### src/rtl/popcount_pipe.sv
// popcount_pipe: pipelined adder-tree population count with valid/ready flow control.
// Define POPCOUNT_ACCUM_EN to add a saturating per-group running sum (out_acc) on the output stage.

module popcount_add #(
  parameter int N         = 1,
  parameter int IMPL_TYPE = 0
) (
  input  logic [N-1:0] a_i,
  input  logic [N-1:0] b_i,
  output logic [N:0]   sum_o
);
  if (IMPL_TYPE == 1) begin : g_ripple
    logic [N:0] c_s;
    always_comb begin
      c_s   = '0;
      sum_o = '0;
      for (int i = 0; i < N; i++) begin
        sum_o[i]  = a_i[i] ^ b_i[i] ^ c_s[i];
        c_s[i+1]  = (a_i[i] & b_i[i]) | (c_s[i] & (a_i[i] ^ b_i[i]));
      end
      sum_o[N] = c_s[N];
    end
  end else begin : g_behav
    assign sum_o = {1'b0, a_i} + {1'b0, b_i};
  end
endmodule

module popcount_pipe #(
  parameter int WIDTH        = 64,
  parameter int STAGE_LEVELS = 2,
  parameter int ACC_W        = 16,
  parameter int IMPL_TYPE    = 0
) (
  input  logic                     clk,
  input  logic                     rst,
  input  logic                     in_valid,
  output logic                     in_ready,
  input  logic [WIDTH-1:0]         in_data,
  input  logic                     in_last,
  output logic                     out_valid,
  input  logic                     out_ready,
  output logic [$clog2(WIDTH):0]   out_count,
  output logic                     out_last
`ifdef POPCOUNT_ACCUM_EN
  ,
  output logic [ACC_W-1:0]         out_acc
`endif
);
  localparam int LEVELS = $clog2(WIDTH);
  localparam int NSTAGE = (LEVELS + STAGE_LEVELS - 1) / STAGE_LEVELS;

  logic              adv_s;
  logic [NSTAGE-1:0] vld_q, vld_d, last_q, last_d;

  assign adv_s     = ~vld_q[NSTAGE-1] | out_ready;
  assign in_ready  = adv_s;
  assign out_valid = vld_q[NSTAGE-1];
  assign out_last  = last_q[NSTAGE-1];

  always_comb begin
    vld_d     = vld_q;
    last_d    = last_q;
    vld_d[0]  = in_valid;
    last_d[0] = in_last;
    for (int s = 1; s < NSTAGE; s++) begin
      vld_d[s]  = vld_q[s-1];
      last_d[s] = last_q[s-1];
    end
  end

  always_ff @(posedge clk or posedge rst) begin
    if (rst) begin
      vld_q  <= '0;
      last_q <= '0;
    end else if (adv_s) begin
      vld_q  <= vld_d;
      last_q <= last_d;
    end
  end

  // Level k pairs k-bit sums from level k-1 into (k+1)-bit sums; registered at stage boundaries.
  for (genvar k = 1; k <= LEVELS; k++) begin : g_lvl
    localparam int  NODES = WIDTH >> k;
    localparam bit  REG   = ((k % STAGE_LEVELS) == 0) || (k == LEVELS);
    for (genvar j = 0; j < NODES; j++) begin : g_node
      logic [k:0] sum_d;
      logic [k:0] res_s;
      if (k == 1) begin : g_ha
        popcount_add #(.N(1), .IMPL_TYPE(IMPL_TYPE)) u_add (
          .a_i   (in_data[2*j]),
          .b_i   (in_data[2*j+1]),
          .sum_o (sum_d)
        );
      end else begin : g_add
        popcount_add #(.N(k), .IMPL_TYPE(IMPL_TYPE)) u_add (
          .a_i   (g_lvl[k-1].g_node[2*j].res_s),
          .b_i   (g_lvl[k-1].g_node[2*j+1].res_s),
          .sum_o (sum_d)
        );
      end
      if (REG) begin : g_reg
        logic [k:0] sum_q;
        always_ff @(posedge clk or posedge rst) begin
          if (rst) begin
            sum_q <= '0;
          end else if (adv_s) begin
            sum_q <= sum_d;
          end
        end
        assign res_s = sum_q;
      end else begin : g_comb
        assign res_s = sum_d;
      end
    end
  end

  assign out_count = g_lvl[LEVELS].g_node[0].res_s;

`ifdef POPCOUNT_ACCUM_EN
  localparam int CW = LEVELS + 1;
  localparam int SW = ((ACC_W > CW) ? ACC_W : CW) + 1;

  logic [ACC_W-1:0] acc_q, acc_d, base_s;
  logic             grp_new_q, grp_new_d;
  logic [SW-1:0]    sum_s;
  logic [CW-1:0]    cnt_s;

  assign cnt_s   = g_lvl[LEVELS].g_node[0].sum_d;
  assign out_acc = acc_q;

  // The word being loaded starts a new group if the last transferred word closed one.
  always_comb begin
    if (out_valid && out_ready) begin
      grp_new_d = out_last;
    end else begin
      grp_new_d = grp_new_q;
    end
    base_s = grp_new_d ? '0 : acc_q;
    sum_s  = SW'(base_s) + SW'(cnt_s);
    if (sum_s[SW-1:ACC_W] != '0) begin
      acc_d = '1;
    end else begin
      acc_d = sum_s[ACC_W-1:0];
    end
  end

  always_ff @(posedge clk or posedge rst) begin
    if (rst) begin
      acc_q     <= '0;
      grp_new_q <= 1'b1;
    end else begin
      grp_new_q <= grp_new_d;
      if (adv_s && vld_d[NSTAGE-1]) begin
        acc_q <= acc_d;
      end
    end
  end
`endif
endmodule

### config.mk
export PLATFORM = ihp-sg13g2
export DESIGN_NAME = popcount_pipe
export DESIGN_NICKNAME = d
export VERILOG_FILES = /design/src/rtl/popcount_pipe.sv
export SDC_FILE = /design/constraint.sdc
export NUM_CORES = 1
export LEC_CHECK = 0
export ABC_AREA = 1
export BUFFER_PORTS_ARGS = -buffer_cell sg13g2_buf_1
export CAP_MARGIN = 25
export CORE_UTILIZATION = 55
export CTS_CLUSTER_SIZE = 4
export DETAILED_ROUTE_END_ITERATION = 7
export PLACE_DENSITY = 0.79
export SLEW_MARGIN = 5
export SYNTH_ARGS = -nofsm -noshare
export SYNTH_HDL_FRONTEND = slang
export SYNTH_HIERARCHICAL = 1
export SYNTH_SLANG_ARGS = --single-unit
### constraint.sdc
create_clock -name clk -period 1.8 [get_ports clk]
set_input_delay 0.09 -clock clk [delete_from_list [all_inputs] [get_ports clk]]
set_output_delay 0.09 -clock clk [all_outputs]
set_load 0.05 [all_outputs]
==> metrics.csv, run 1 <==
stage,metric,value,unit
run_status,outcome,finished with violations,
run_status,failing checks,max-fanout violations,
layout,Layout area overhead,10.10,%
critical_path,CP max-delay cell,dfrbpq_1,
grt,first-pass GRT wire length,32060,microns
logic_synthesis,most common cell in the netlist,nand2_2,
clock_tree,worst skew pair latency,0.30,ns
critical_path,"Max FO, Critical Path",3,
pwr,Max VDD drop,0.02472,V
clock_tree,H-Tree Level Count,4,
logic_synthesis,"top cells by count, synth","nand2_2 (223), nand2_1 (196), inv_1 (128), nand3_1 (103), xor2_1 (100)",
logic_synthesis,"Warnings, synthesis",66,
sta,Worst-Margin Slew,0.2422,ns
grt,GRT Total Usage,0.07551,
placement,I/O Buffers,78,
sta,Final Hold Vio Count,0,
critical_path,Worst R2R End,out_count[6],
clock_tree,CTS root buf,buf_8,
logic_synthesis,net count after synthesis,1036,
pwr,Flop pwr share,0.359,
critical_path,critical path class,flip-flop to flip-flop,
clock_tree,post-CTS setup repair buffer count,0,
sta,Setup Viol. Count Final,0,
placement,DP Wirelength,14960,microns
drt,via count,5640,
clock_tree,total CTS buffers,17,
layout,share of post-route cells with drive strength above 1,0.2245,
drt,drt wl/cell,16.83,microns
logic_synthesis,cell taking the most area after synthesis,dfrbpq_1,
sta,crit share post-route,0.8120,
logic_synthesis,XOR/XNOR share of the synthesized area,0.1506,
logic_synthesis,mux cell area share after synthesis,0,
clock_tree,clock buffer depth,2,
floorplan,Row Count,39,
grt,largest net degree at the start of global routing,17,
floorplan,io pins,79,
logic_synthesis,share of Yosys cell area claimed by the top area cell type,0.3142,
critical_path,flop2flop setup slack,0.34,ns
pwr,P_leak,609.3,nW
sta,maximum clock frequency,684.2,MHz
logic_synthesis,compound-gate portion of the synthesized area,0.02801,
critical_path,Worst setup SP type,flip-flop,
layout,n_diodes,0,
floorplan,Tapcells,0,
critical_path,CP arrival,1.63,ns
logic_synthesis,"Top FF cell, synth",dfrbpq_1,
worst_hold_path,Hold Startpoint,out_ready,
floorplan,die width,186.5,microns
critical_path,crit-path cells,nand2_2 -> o21ai_1 -> nand2_1 -> nand2_2 -> xor2_1 -> xor2_1 -> nand2_2 -> nand2_2 -> nand2_2 -> nand2_2 -> nand2_1 -> nand2_1 -> nand2_2 -> nand2_2,
placement,RD Place Congestion,0.5241,
drt,DRC,0,
sta,setup TNS,0,ns
layout,final net count,1165,
critical_path,CP required,1.97,ns
clock_tree,clk sinks,81,
pwr,Logic pwr share,0.450,
logic_synthesis,post-synthesis instance total,967,
floorplan,Starting Density,0.5666,
grt,antenna violations before repair,0,
logic_synthesis,Netlist cell types,18,
pwr,P per Cell Area,734.9,nW/um^2
sta,relative slew slack,0.9034,
grt,vias in the first global route,5897,
placement,DP Worst Slack,0.3654,ns
sta,skew final,0.01153,ns
floorplan,Core Region,22290,sq um
drt,drt via density,5.086,
grt,gr ovfl total,0,
sta,Tmin final,1.462,ns
critical_path,CP max stage delay,0.22,ns
floorplan,die height,186.5,microns
drt,DR pass1 iterations,4,
logic_synthesis,number of synthesized register bits,81,
logic_synthesis,simple-gate share of the synthesized area,0.4067,
logic_synthesis,largest family of logic cells by synthesized area,simple AND/OR/NAND/NOR gates,
logic_synthesis,"Avg Cell Area, Syn",13.06,sq um
drt,post-route ant nets,0,
sta,Final WS setup,0.3385,ns
critical_path,R2R Path Start,g_lvl[4].g_node[0].g_reg.sum_q[0],
critical_path,worst r2r path cells,14,
sta,fin. max-slew vios,0,
drt,Detailed Route Iter0 Violations,222,
logic_synthesis,"top cells by area, synth","dfrbpq_1 (31%), nand2_2 (19%), xor2_1 (11%)",
critical_path,crit path capture type,flip-flop,
floorplan,die area,34800,sq um
clock_tree,Worst-path clk slew,0.03,ns
placement,dpl cells,1075,
pwr,P_sw,3.615,mW
pwr,total power,10.22,mW
sta,hold slack final,0.04872,ns
clock_tree,TritonCTS clock tree,done,
drt,final WL,18660,microns
logic_synthesis,Syn Std Cell Area,12630,sq um
logic_synthesis,sequential fraction of the synthesis area,0.3142,
run,max_cap viols,0,
critical_path,CP endpoint,out_count[6],
worst_hold_path,HP Class,input port to flip-flop,
sta,RSZ-0062 raised after global routing,no,
pwr,Pint,6.604,mW
pwr,sw frac,0.3537,
critical_path,Worst Setup SP,g_lvl[4].g_node[0].g_reg.sum_q[0],
sta,max-fanout violation count,1,
critical_path,Most common cell on crit path,nand2_2,
pwr,clock share of power,0.191,
layout,non-filler instance count after layout,1109,
## flip-flops by register name, indices dropped and copies added (netlist names)
| signal | count |
|---|---|
| g_lvl.g_node.g_reg.sum_q | 68 |
| vld_q | 3 |
| last_q | 3 |
| out_count | 7 |
## layout make-up
class	instances	area (sq um)
clock inverters	15	81.65
inverters	129	707.6
repair buffers	136	1007
clock buffers	17	749.3
multi-input cells	731	7392
flip-flops and latches	81	3968
fillers	1203	8384
## kinds of logic after synthesis
logic type / Yosys count
and+or+nand+nor: 561
DFF: 81
buffers and inverters: 155
AOI/OAI and AO/OA: 39
xor gates and xnor gates: 131
## worst max-delay path: cells and delay by family, from the launching register on
family	cells	cell delay, ns
xor gates and xnor gates	2	0.35
AOI/OAI and AO/OA	1	0.16
DFF	1	0.22
and+or+nand+nor	11	0.62
## power by group through the flow
stage	clock network [mW]	logic [mW]	registers [mW]
detailed placement	0	4.58	3.68
global route	2.06	5.14	3.72
finish	1.96	4.60	3.67
global placement	0	4.47	3.66
CTS	1.98	4.62	3.67
floorplan	0	3.92	3.76
## per-layer routing
layer	part of all wire	global-route usage	up-vias	wire length [microns]
Metal1	-	-	3263	-
Metal5	0	0	-	0
Metal3	0.42	0.1222	40	7799
Metal2	0.57	0.1861	2337	10650
Metal4	0.011	0	0	213
## repair_timing
item                      4_1_cts  5_1_grt
hold buffers                    2        0
hold endpoints to repair        2        0
gates resized for setup         0        0
## layout by cell type, fill, tap and decap left out
cell | netlist | layout
xnor2_1 | 31 | 31
buf_1 | 8 | 133
o21ai_1 | 31 | 31
dlygate4sd3_1 | 0 | 2
buf_16 | 9 | 16
nor2b_1 | 7 | 7
nand2_2 | 223 | 223
nor2_1 | 8 | 8
xor2_1 | 100 | 100
buf_8 | 1 | 1
inv_1 | 128 | 143
nand3_1 | 103 | 103
a21oi_1 | 8 | 8
dfrbpq_1 | 81 | 81
inv_4 | 1 | 1
buf_2 | 8 | 1
nand2b_1 | 17 | 17
nor2_2 | 7 | 7
nand2_1 | 196 | 196
## worst min path at each step
stage / to / slack (ns) / depth (start not counted)
after floorplan: last_q[0] / 0.18 / 2
after global placement: vld_q[0] / 0.25 / 3
after detailed placement: vld_q[0] / 0.25 / 3
after CTS: g_lvl[4].g_node[1].g_reg.sum_q[2] / 0.03 / 4
after global routing: g_lvl[4].g_node[1].g_reg.sum_q[2] / 0.03 / 4
final: g_lvl[4].g_node[1].g_reg.sum_q[1] / 0.05 / 4
## metrics by stage
step	util	instance area (sq um)
finish	0.6239	13910
global route	0.6239	13910
CTS	0.6239	13910
detailed placement	0.5851	13040
global placement	0.5851	13040
floorplan	-	12630
(Power assumes the default switching activity.)
==> inputs of run 2 (changes only) <==
Clock period 1.8 ns to 1.19 ns, I/O delays scaled along.
==> metrics.csv, run 2 (synthesis results as in run 1) <==
stage,metric,value,unit,change
floorplan,io pins,79,,unchanged
layout,share of post-route cells with drive strength above 1,0.3152,,was 0.2245
grt,first-pass GRT wire length,32970,microns,was 32060 microns
layout,most frequent cells in the layout,"nand2_2 (275), buf_1 (177), nand2_1 (144)",,"was nand2_2 (223), nand2_1 (196), inv_1 (143)"
critical_path,CP arrival,1.56,ns,was 1.63 ns
critical_path,R2R Path Start,g_lvl[4].g_node[1].g_reg.sum_q[0],,was g_lvl[4].g_node[0].g_reg.sum_q[0]
drt,post-route ant nets,0,,unchanged
drt,DRC,0,,unchanged
grt,vias in the first global route,5944,,was 5897
run_status,failing checks,"max-fanout violations, negative setup slack",,was max-fanout violations
drt,Detailed Route Iter0 Violations,269,,was 222
worst_hold_path,HP Class,input port to asynchronous set/reset pin,,was input port to flip-flop
critical_path,crit-path cells,nand2_2 -> o21ai_1 -> nand2_1 -> nand2_2 -> xor2_1 -> xor2_1 -> nand2_2 -> nand2_2 -> nand2_2 -> nand2_2 -> nand2_2 -> nand2_2 -> nand2_1 -> nand2_1,,was nand2_2 -> o21ai_1 -> nand2_1 -> nand2_2 -> xor2_1 -> xor2_1 -> nand2_2 -> nand2_2 -> nand2_2 -> nand2_2 -> nand2_1 -> nand2_1 -> nand2_2 -> nand2_2
sta,Final Hold Vio Count,0,,unchanged
placement,"Cell Area, Placed",13470,sq um,was 13040 sq um
drt,final WL,20340,microns,was 18660 microns
grt,GRT Total Usage,0.07867,,was 0.07551
critical_path,CP max-delay cell,dfrbpq_2,,was dfrbpq_1
sta,RSZ-0062 raised after global routing,yes,,was no
critical_path,CP bufs+invs,0,,unchanged
floorplan,Starting Density,0.5666,,unchanged
critical_path,crit path capture type,flip-flop,,unchanged
pwr,Max VDD drop,0.04036,V,was 0.02472 V
critical_path,Worst R2R End,out_count[5],,was out_count[6]
sta,Tmin final,1.378,ns,was 1.462 ns
layout,non-filler instance count after layout,1177,,was 1109
sta,maximum clock frequency,725.7,MHz,was 684.2 MHz
run,max_cap viols,0,,unchanged
floorplan,die height,186.5,microns,unchanged
clock_tree,H-Tree Level Count,4,,unchanged
critical_path,CP required,1.37,ns,was 1.97 ns
grt,antenna violations before repair,0,,unchanged
sta,Final WS setup,-0.1880,ns,was 0.3385 ns
sta,skew final,0.004249,ns,was 0.01153 ns
layout,Layout area overhead,17.18,%,was 10.10%
drt,drt via density,5.108,,was 5.086
drt,via count,6012,,was 5640
layout,design area,14800,sq um,was 13910 sq um
pwr,P per Cell Area,1135,nW/um^2,was 734.9 nW/um^2
pwr,total power,16.79,mW,was 10.22 mW
clock_tree,Worst-path clk slew,0.03,ns,about the same
layout,final core utilization,0.6640,,was 0.6239
placement,dpl cells,1119,,was 1075
sta,Setup Viol. Count Final,7,,was 0
grt,gr ovfl total,0,,unchanged
placement,I/O Buffers,78,,unchanged
drt,drt wl/cell,17.28,microns,was 16.83 microns
clock_tree,total CTS buffers,17,,unchanged
sta,crit share post-route,1.158,,was 0.8120
clock_tree,TritonCTS clock tree,done,,unchanged
sta,max-fanout violation count,1,,unchanged
layout,n_diodes,0,,unchanged
layout,"most common cell after layout, fill and taps aside",nand2_2,,unchanged
floorplan,Tapcells,0,,unchanged
clock_tree,worst skew pair latency,0.29,ns,was 0.30 ns
clock_tree,clock buffer depth,2,,unchanged
layout,max reg flops,68,,unchanged
layout,final net count,1233,,was 1165
critical_path,critical path class,flip-flop to flip-flop,,unchanged
floorplan,die area,34800,sq um,unchanged
clock_tree,clk sinks,81,,unchanged
critical_path,Worst setup SP type,flip-flop,,unchanged
critical_path,"Largest delay share family, worst path",simple AND/OR/NAND/NOR gates,,unchanged
run_status,outcome,finished with violations,,unchanged
critical_path,worst r2r path cells,14,,unchanged
placement,DP Wirelength,15750,microns,was 14960 microns
critical_path,flop2flop setup slack,-0.19,ns,was 0.34 ns
sta,fin. max-slew vios,0,,unchanged
clock_tree,CTS root buf,buf_8,,unchanged
sta,relative slew slack,0.8987,,was 0.9034
floorplan,Row Count,39,,unchanged
layout,"Most flops, register",g_lvl.g_node.g_reg.sum_q,,unchanged
pwr,P_leak,570.9,nW,was 609.3 nW
critical_path,"Max FO, Critical Path",2,,was 3
sta,Worst-Margin Slew,0.2539,ns,was 0.2422 ns
placement,RD Place Congestion,0.5276,,was 0.5241
critical_path,CP max stage delay,0.19,ns,was 0.22 ns
grt,largest net degree at the start of global routing,17,,unchanged
floorplan,Core Region,22290,sq um,unchanged
critical_path,Worst Setup SP,g_lvl[4].g_node[1].g_reg.sum_q[0],,was g_lvl[4].g_node[0].g_reg.sum_q[0]
floorplan,die width,186.5,microns,unchanged
critical_path,Most common cell on crit path,nand2_2,,unchanged
drt,DR pass1 iterations,5,,was 4
-- run 2: cell type report --
class | count | area (sq um)
repair buffers | 204 | 1618
clock buffers | 17 | 749.3
inverters | 129 | 718.5
clock inverters | 15 | 81.65
fillers | 1157 | 7490
flip-flops and latches | 81 | 4032
multi-input cells | 731 | 7601
-- run 2: report_power, final --
part / switching (mW) / total [mW] / internal (mW)
clock: 0.917 / 2.96 / 2.05
sequential: 0.459 / 5.60 / 5.14
combinational: 4.64 / 8.23 / 3.59
-- run 2: layer usage --
layer   routed length [microns]  GRT usage
Metal3                     8059     0.1182
Metal4                      573  0.0003862
Metal5                        8          0
Metal2                    11700     0.2052
-- run 2: worst max-delay path by stage --
stage / end / slack, ns / cells past startpoint
after floorplan: out_count[6] / -0.08 / 14
after global placement: out_count[5] / -0.11 / 14
after detailed placement: out_count[6] / -0.17 / 15
after CTS: out_count[6] / -0.15 / 14
after global routing: out_count[5] / -0.28 / 14
final: out_count[5] / -0.19 / 14
-- run 2: repair_timing --
item	4_1_cts	5_1_grt
gates resized for setup	21	79
setup buffers	4	21
hold endpoints to repair	2	0
pin swaps	14	60
hold buffers	2	0
endpoints found under the setup margin	10	18
-- run 2: stage by stage --
stage,TNS (ns),hold WS [ns],setup slack [ns]
floorplan,-0.1738,0.1520,-0.08052
global placement,-0.3121,0.2259,-0.1136
detailed placement,-0.6012,0.2270,-0.1689
CTS,-0.4546,0.01203,-0.1496
global route,-1.867,0.01501,-0.2809
finish,-0.5845,0.02521,-0.1880
==> inputs of run 3 (changes only) <==
--- a/config.mk
+++ b/config.mk
@@ -9,8 +9,10 @@
 export BUFFER_PORTS_ARGS = -buffer_cell sg13g2_buf_1
 export CAP_MARGIN = 25
-export CORE_UTILIZATION = 55
+export CELL_PAD_IN_SITES_DETAIL_PLACEMENT = 2
+export CELL_PAD_IN_SITES_GLOBAL_PLACEMENT = 2
+export CORE_UTILIZATION = 34
 export CTS_CLUSTER_SIZE = 4
 export DETAILED_ROUTE_END_ITERATION = 7
-export PLACE_DENSITY = 0.79
+export PLACE_DENSITY_LB_ADDON = 0.1
 export SLEW_MARGIN = 5
 export SYNTH_ARGS = -nofsm -noshare
==> constraint.sdc (replaced) <==
create_clock -name clk -period 1.19 [get_ports clk]
set_input_delay 0.0595 -clock clk [delete_from_list [all_inputs] [get_ports clk]]
set_output_delay 0.0595 -clock clk [all_outputs]
set_load 0.1 [all_outputs]
==> metrics.csv, run 3 (synthesis results as in run 1) <==
stage,metric,value,unit,change
critical_path,CP max stage delay,0.19,ns,about the same
grt,gr ovfl total,0,,unchanged
run_status,outcome,finished with violations,,unchanged
clock_tree,clock buffer depth,2,,unchanged
floorplan,Row Count,50,,was 39
critical_path,CP max-delay cell,dfrbpq_2,,unchanged
clock_tree,total CTS buffers,17,,unchanged
grt,GRT Total Usage,0.06552,,was 0.07867
grt,vias in the first global route,6872,,was 5944
drt,final WL,25100,microns,was 20340 microns
drt,Detailed Route Iter0 Violations,196,,was 269
sta,maximum clock frequency,720.5,MHz,was 725.7 MHz
critical_path,crit-path cells,nand2_2 -> o21ai_1 -> nand2_1 -> nand2_2 -> xor2_1 -> xor2_1 -> nand2_2 -> nand2_2 -> nand2_2 -> nand2_2 -> nand2_1 -> nand2_1 -> nand2_1 -> nand2_1,,was nand2_2 -> o21ai_1 -> nand2_1 -> nand2_2 -> xor2_1 -> xor2_1 -> nand2_2 -> nand2_2 -> nand2_2 -> nand2_2 -> nand2_2 -> nand2_2 -> nand2_1 -> nand2_1
drt,wire length on Metal3,10680,microns,was 8059 microns
grt,largest net degree at the start of global routing,17,,unchanged
layout,share of post-route cells with drive strength above 1,0.3052,,was 0.3152
placement,dpl cells,1133,,was 1119
sta,Setup Viol. Count Final,6,,was 7
critical_path,CP bufs+invs,0,,unchanged
sta,max-fanout violation count,1,,unchanged
sta,Tmin final,1.388,ns,was 1.378 ns
drt,post-route ant nets,0,,unchanged
pwr,P per Cell Area,1165,nW/um^2,was 1135 nW/um^2
worst_hold_path,HP Class,input port to flip-flop,,was input port to asynchronous set/reset pin
grt,antenna violations before repair,0,,unchanged
pwr,P_leak,1369,nW,was 570.9 nW
sta,RSZ-0062 raised after global routing,yes,,unchanged
drt,DR pass1 iterations,4,,was 5
layout,max reg flops,68,,unchanged
floorplan,Starting Density,0.3480,,was 0.5666
sta,crit share post-route,1.166,,was 1.158
clock_tree,worst skew pair latency,0.31,ns,was 0.29 ns
critical_path,CP required,1.38,ns,was 1.37 ns
clock_tree,CTS root buf,buf_8,,unchanged
critical_path,critical path class,flip-flop to flip-flop,,unchanged
clock_tree,clk sinks,81,,unchanged
layout,fill cell count,2623,,was 1157
drt,Metal4 WL,132,microns,was 573 microns
layout,n_diodes,0,,unchanged
critical_path,CP arrival,1.58,ns,was 1.56 ns
clock_tree,TritonCTS clock tree,done,,unchanged
critical_path,Most common cell on crit path,nand2_2,,unchanged
drt,DRT Metal2 WL,14280,microns,was 11700 microns
floorplan,Tapcells,0,,unchanged
floorplan,Core Region,36290,sq um,was 22290 sq um
floorplan,die height,227.7,microns,was 186.5 microns
layout,final net count,1265,,was 1233
drt,drt wl/cell,20.76,microns,was 17.28 microns
critical_path,Worst setup SP type,flip-flop,,unchanged
sta,fin. max-slew vios,0,,unchanged
layout,most frequent cells in the layout,"nand2_2 (266), buf_1 (210), nand2_1 (153)",,"was nand2_2 (275), buf_1 (177), nand2_1 (144)"
clock_tree,H-Tree Level Count,4,,unchanged
clock_tree,Worst-path clk slew,0.03,ns,about the same
layout,Layout area overhead,18.93,%,was 17.18%
floorplan,io pins,79,,unchanged
placement,RD Place Congestion,0.4974,,was 0.5276
sta,Worst-Margin Slew,0.4260,ns,was 0.2539 ns
sta,hold slack final,0.02407,ns,was 0.02521 ns
run_status,failing checks,"max-fanout violations, negative setup slack",,unchanged
placement,DP Worst Slack,-0.2072,ns,was -0.1689 ns
layout,non-filler instance count after layout,1209,,was 1177
drt,DRC,0,,unchanged
pwr,total power,17.49,mW,was 16.79 mW
layout,"Most flops, register",g_lvl.g_node.g_reg.sum_q,,unchanged
grt,first-pass GRT wire length,40770,microns,was 32970 microns
placement,I/O Buffers,78,,unchanged
critical_path,crit path capture type,flip-flop,,unchanged
critical_path,"Max FO, Critical Path",2,,unchanged
floorplan,die area,51860,sq um,was 34800 sq um
run,max_cap viols,0,,unchanged
pwr,Max VDD drop,0.03675,V,was 0.04036 V
sta,skew final,0.01924,ns,was 0.004249 ns
layout,"most common cell after layout, fill and taps aside",nand2_2,,unchanged
drt,via count,6064,,was 6012
sta,relative slew slack,0.8301,,was 0.8987
floorplan,die width,227.7,microns,was 186.5 microns
drt,drt via density,5.016,,was 5.108
placement,DP Wirelength,20160,microns,was 15750 microns
sta,Final Hold Vio Count,0,,unchanged
sta,Final WS setup,-0.1980,ns,was -0.1880 ns
critical_path,"Largest delay share family, worst path",simple AND/OR/NAND/NOR gates,,unchanged
[run 3: area by class of cell]
class                      count  area [sq um]  share of cell area
clock buffer                  17         749.3             0.04989
clock inverter                15         81.65            0.005435
inverter                     129         727.6             0.04844
multi-input combinational    731          7564              0.5036
sequential                    81          4039              0.2689
timing repair buffer         236          1860              0.1238
[run 3: tightest hold or removal path: cells and delay by family]
family | cells | cell delay (ns)
and+or+nand+nor | 2 | 0.09
buffers and inverters | 2 | 0.12
[run 3: where the power goes]
part / internal, mW / switching [mW]
sequential: 5.15 / 0.471
combinational: 3.75 / 5.10
clock: 2.05 / 0.976
[run 3: per-layer routing]
metal   track usage  part of all wire
Metal2       0.1615              0.57
Metal3       0.1060              0.43
Metal4            0            0.0053
Metal5            0                 0
[run 3: worst paths after layout]
kind	startpoint	endpoint	slack, ns	cells after the start
max reg2reg	g_lvl[4].g_node[2].g_reg.sum_q[0]	out_count[5]	-0.20	14
max in group asynchronous	rst	g_lvl[2].g_node[7].g_reg.sum_q[1]	0.77	4
min reg2reg	vld_q[0]	vld_q[1]	0.29	2
min	out_ready	g_lvl[4].g_node[3].g_reg.sum_q[3]	0.02	4
min in group asynchronous	rst	g_lvl[4].g_node[1].g_reg.sum_q[4]	0.16	3
max	g_lvl[4].g_node[2].g_reg.sum_q[0]	out_count[5]	-0.20	14
[run 3: stage by stage]
stage	area (sq um)	util	TNS (ns)
4_1_cts	14640	0.4036	-0.6835
3_5_place_dp	13560	0.3738	-0.8669
5_1_grt	15020	0.4140	-2.386
6_report	15020	0.4140	-0.7172
2_1_floorplan	12640	-	-0.1778
3_3_place_gp	13550	0.3734	-0.4148
[run 3: what timing repair did]
action                     4_1_cts  5_1_grt
hold buffers                     2        0
pin swaps                       26       72
setup endpoints to repair       15       25
hold endpoints to repair         2        0
gates resized for setup         34       70
setup buffers                   18       33
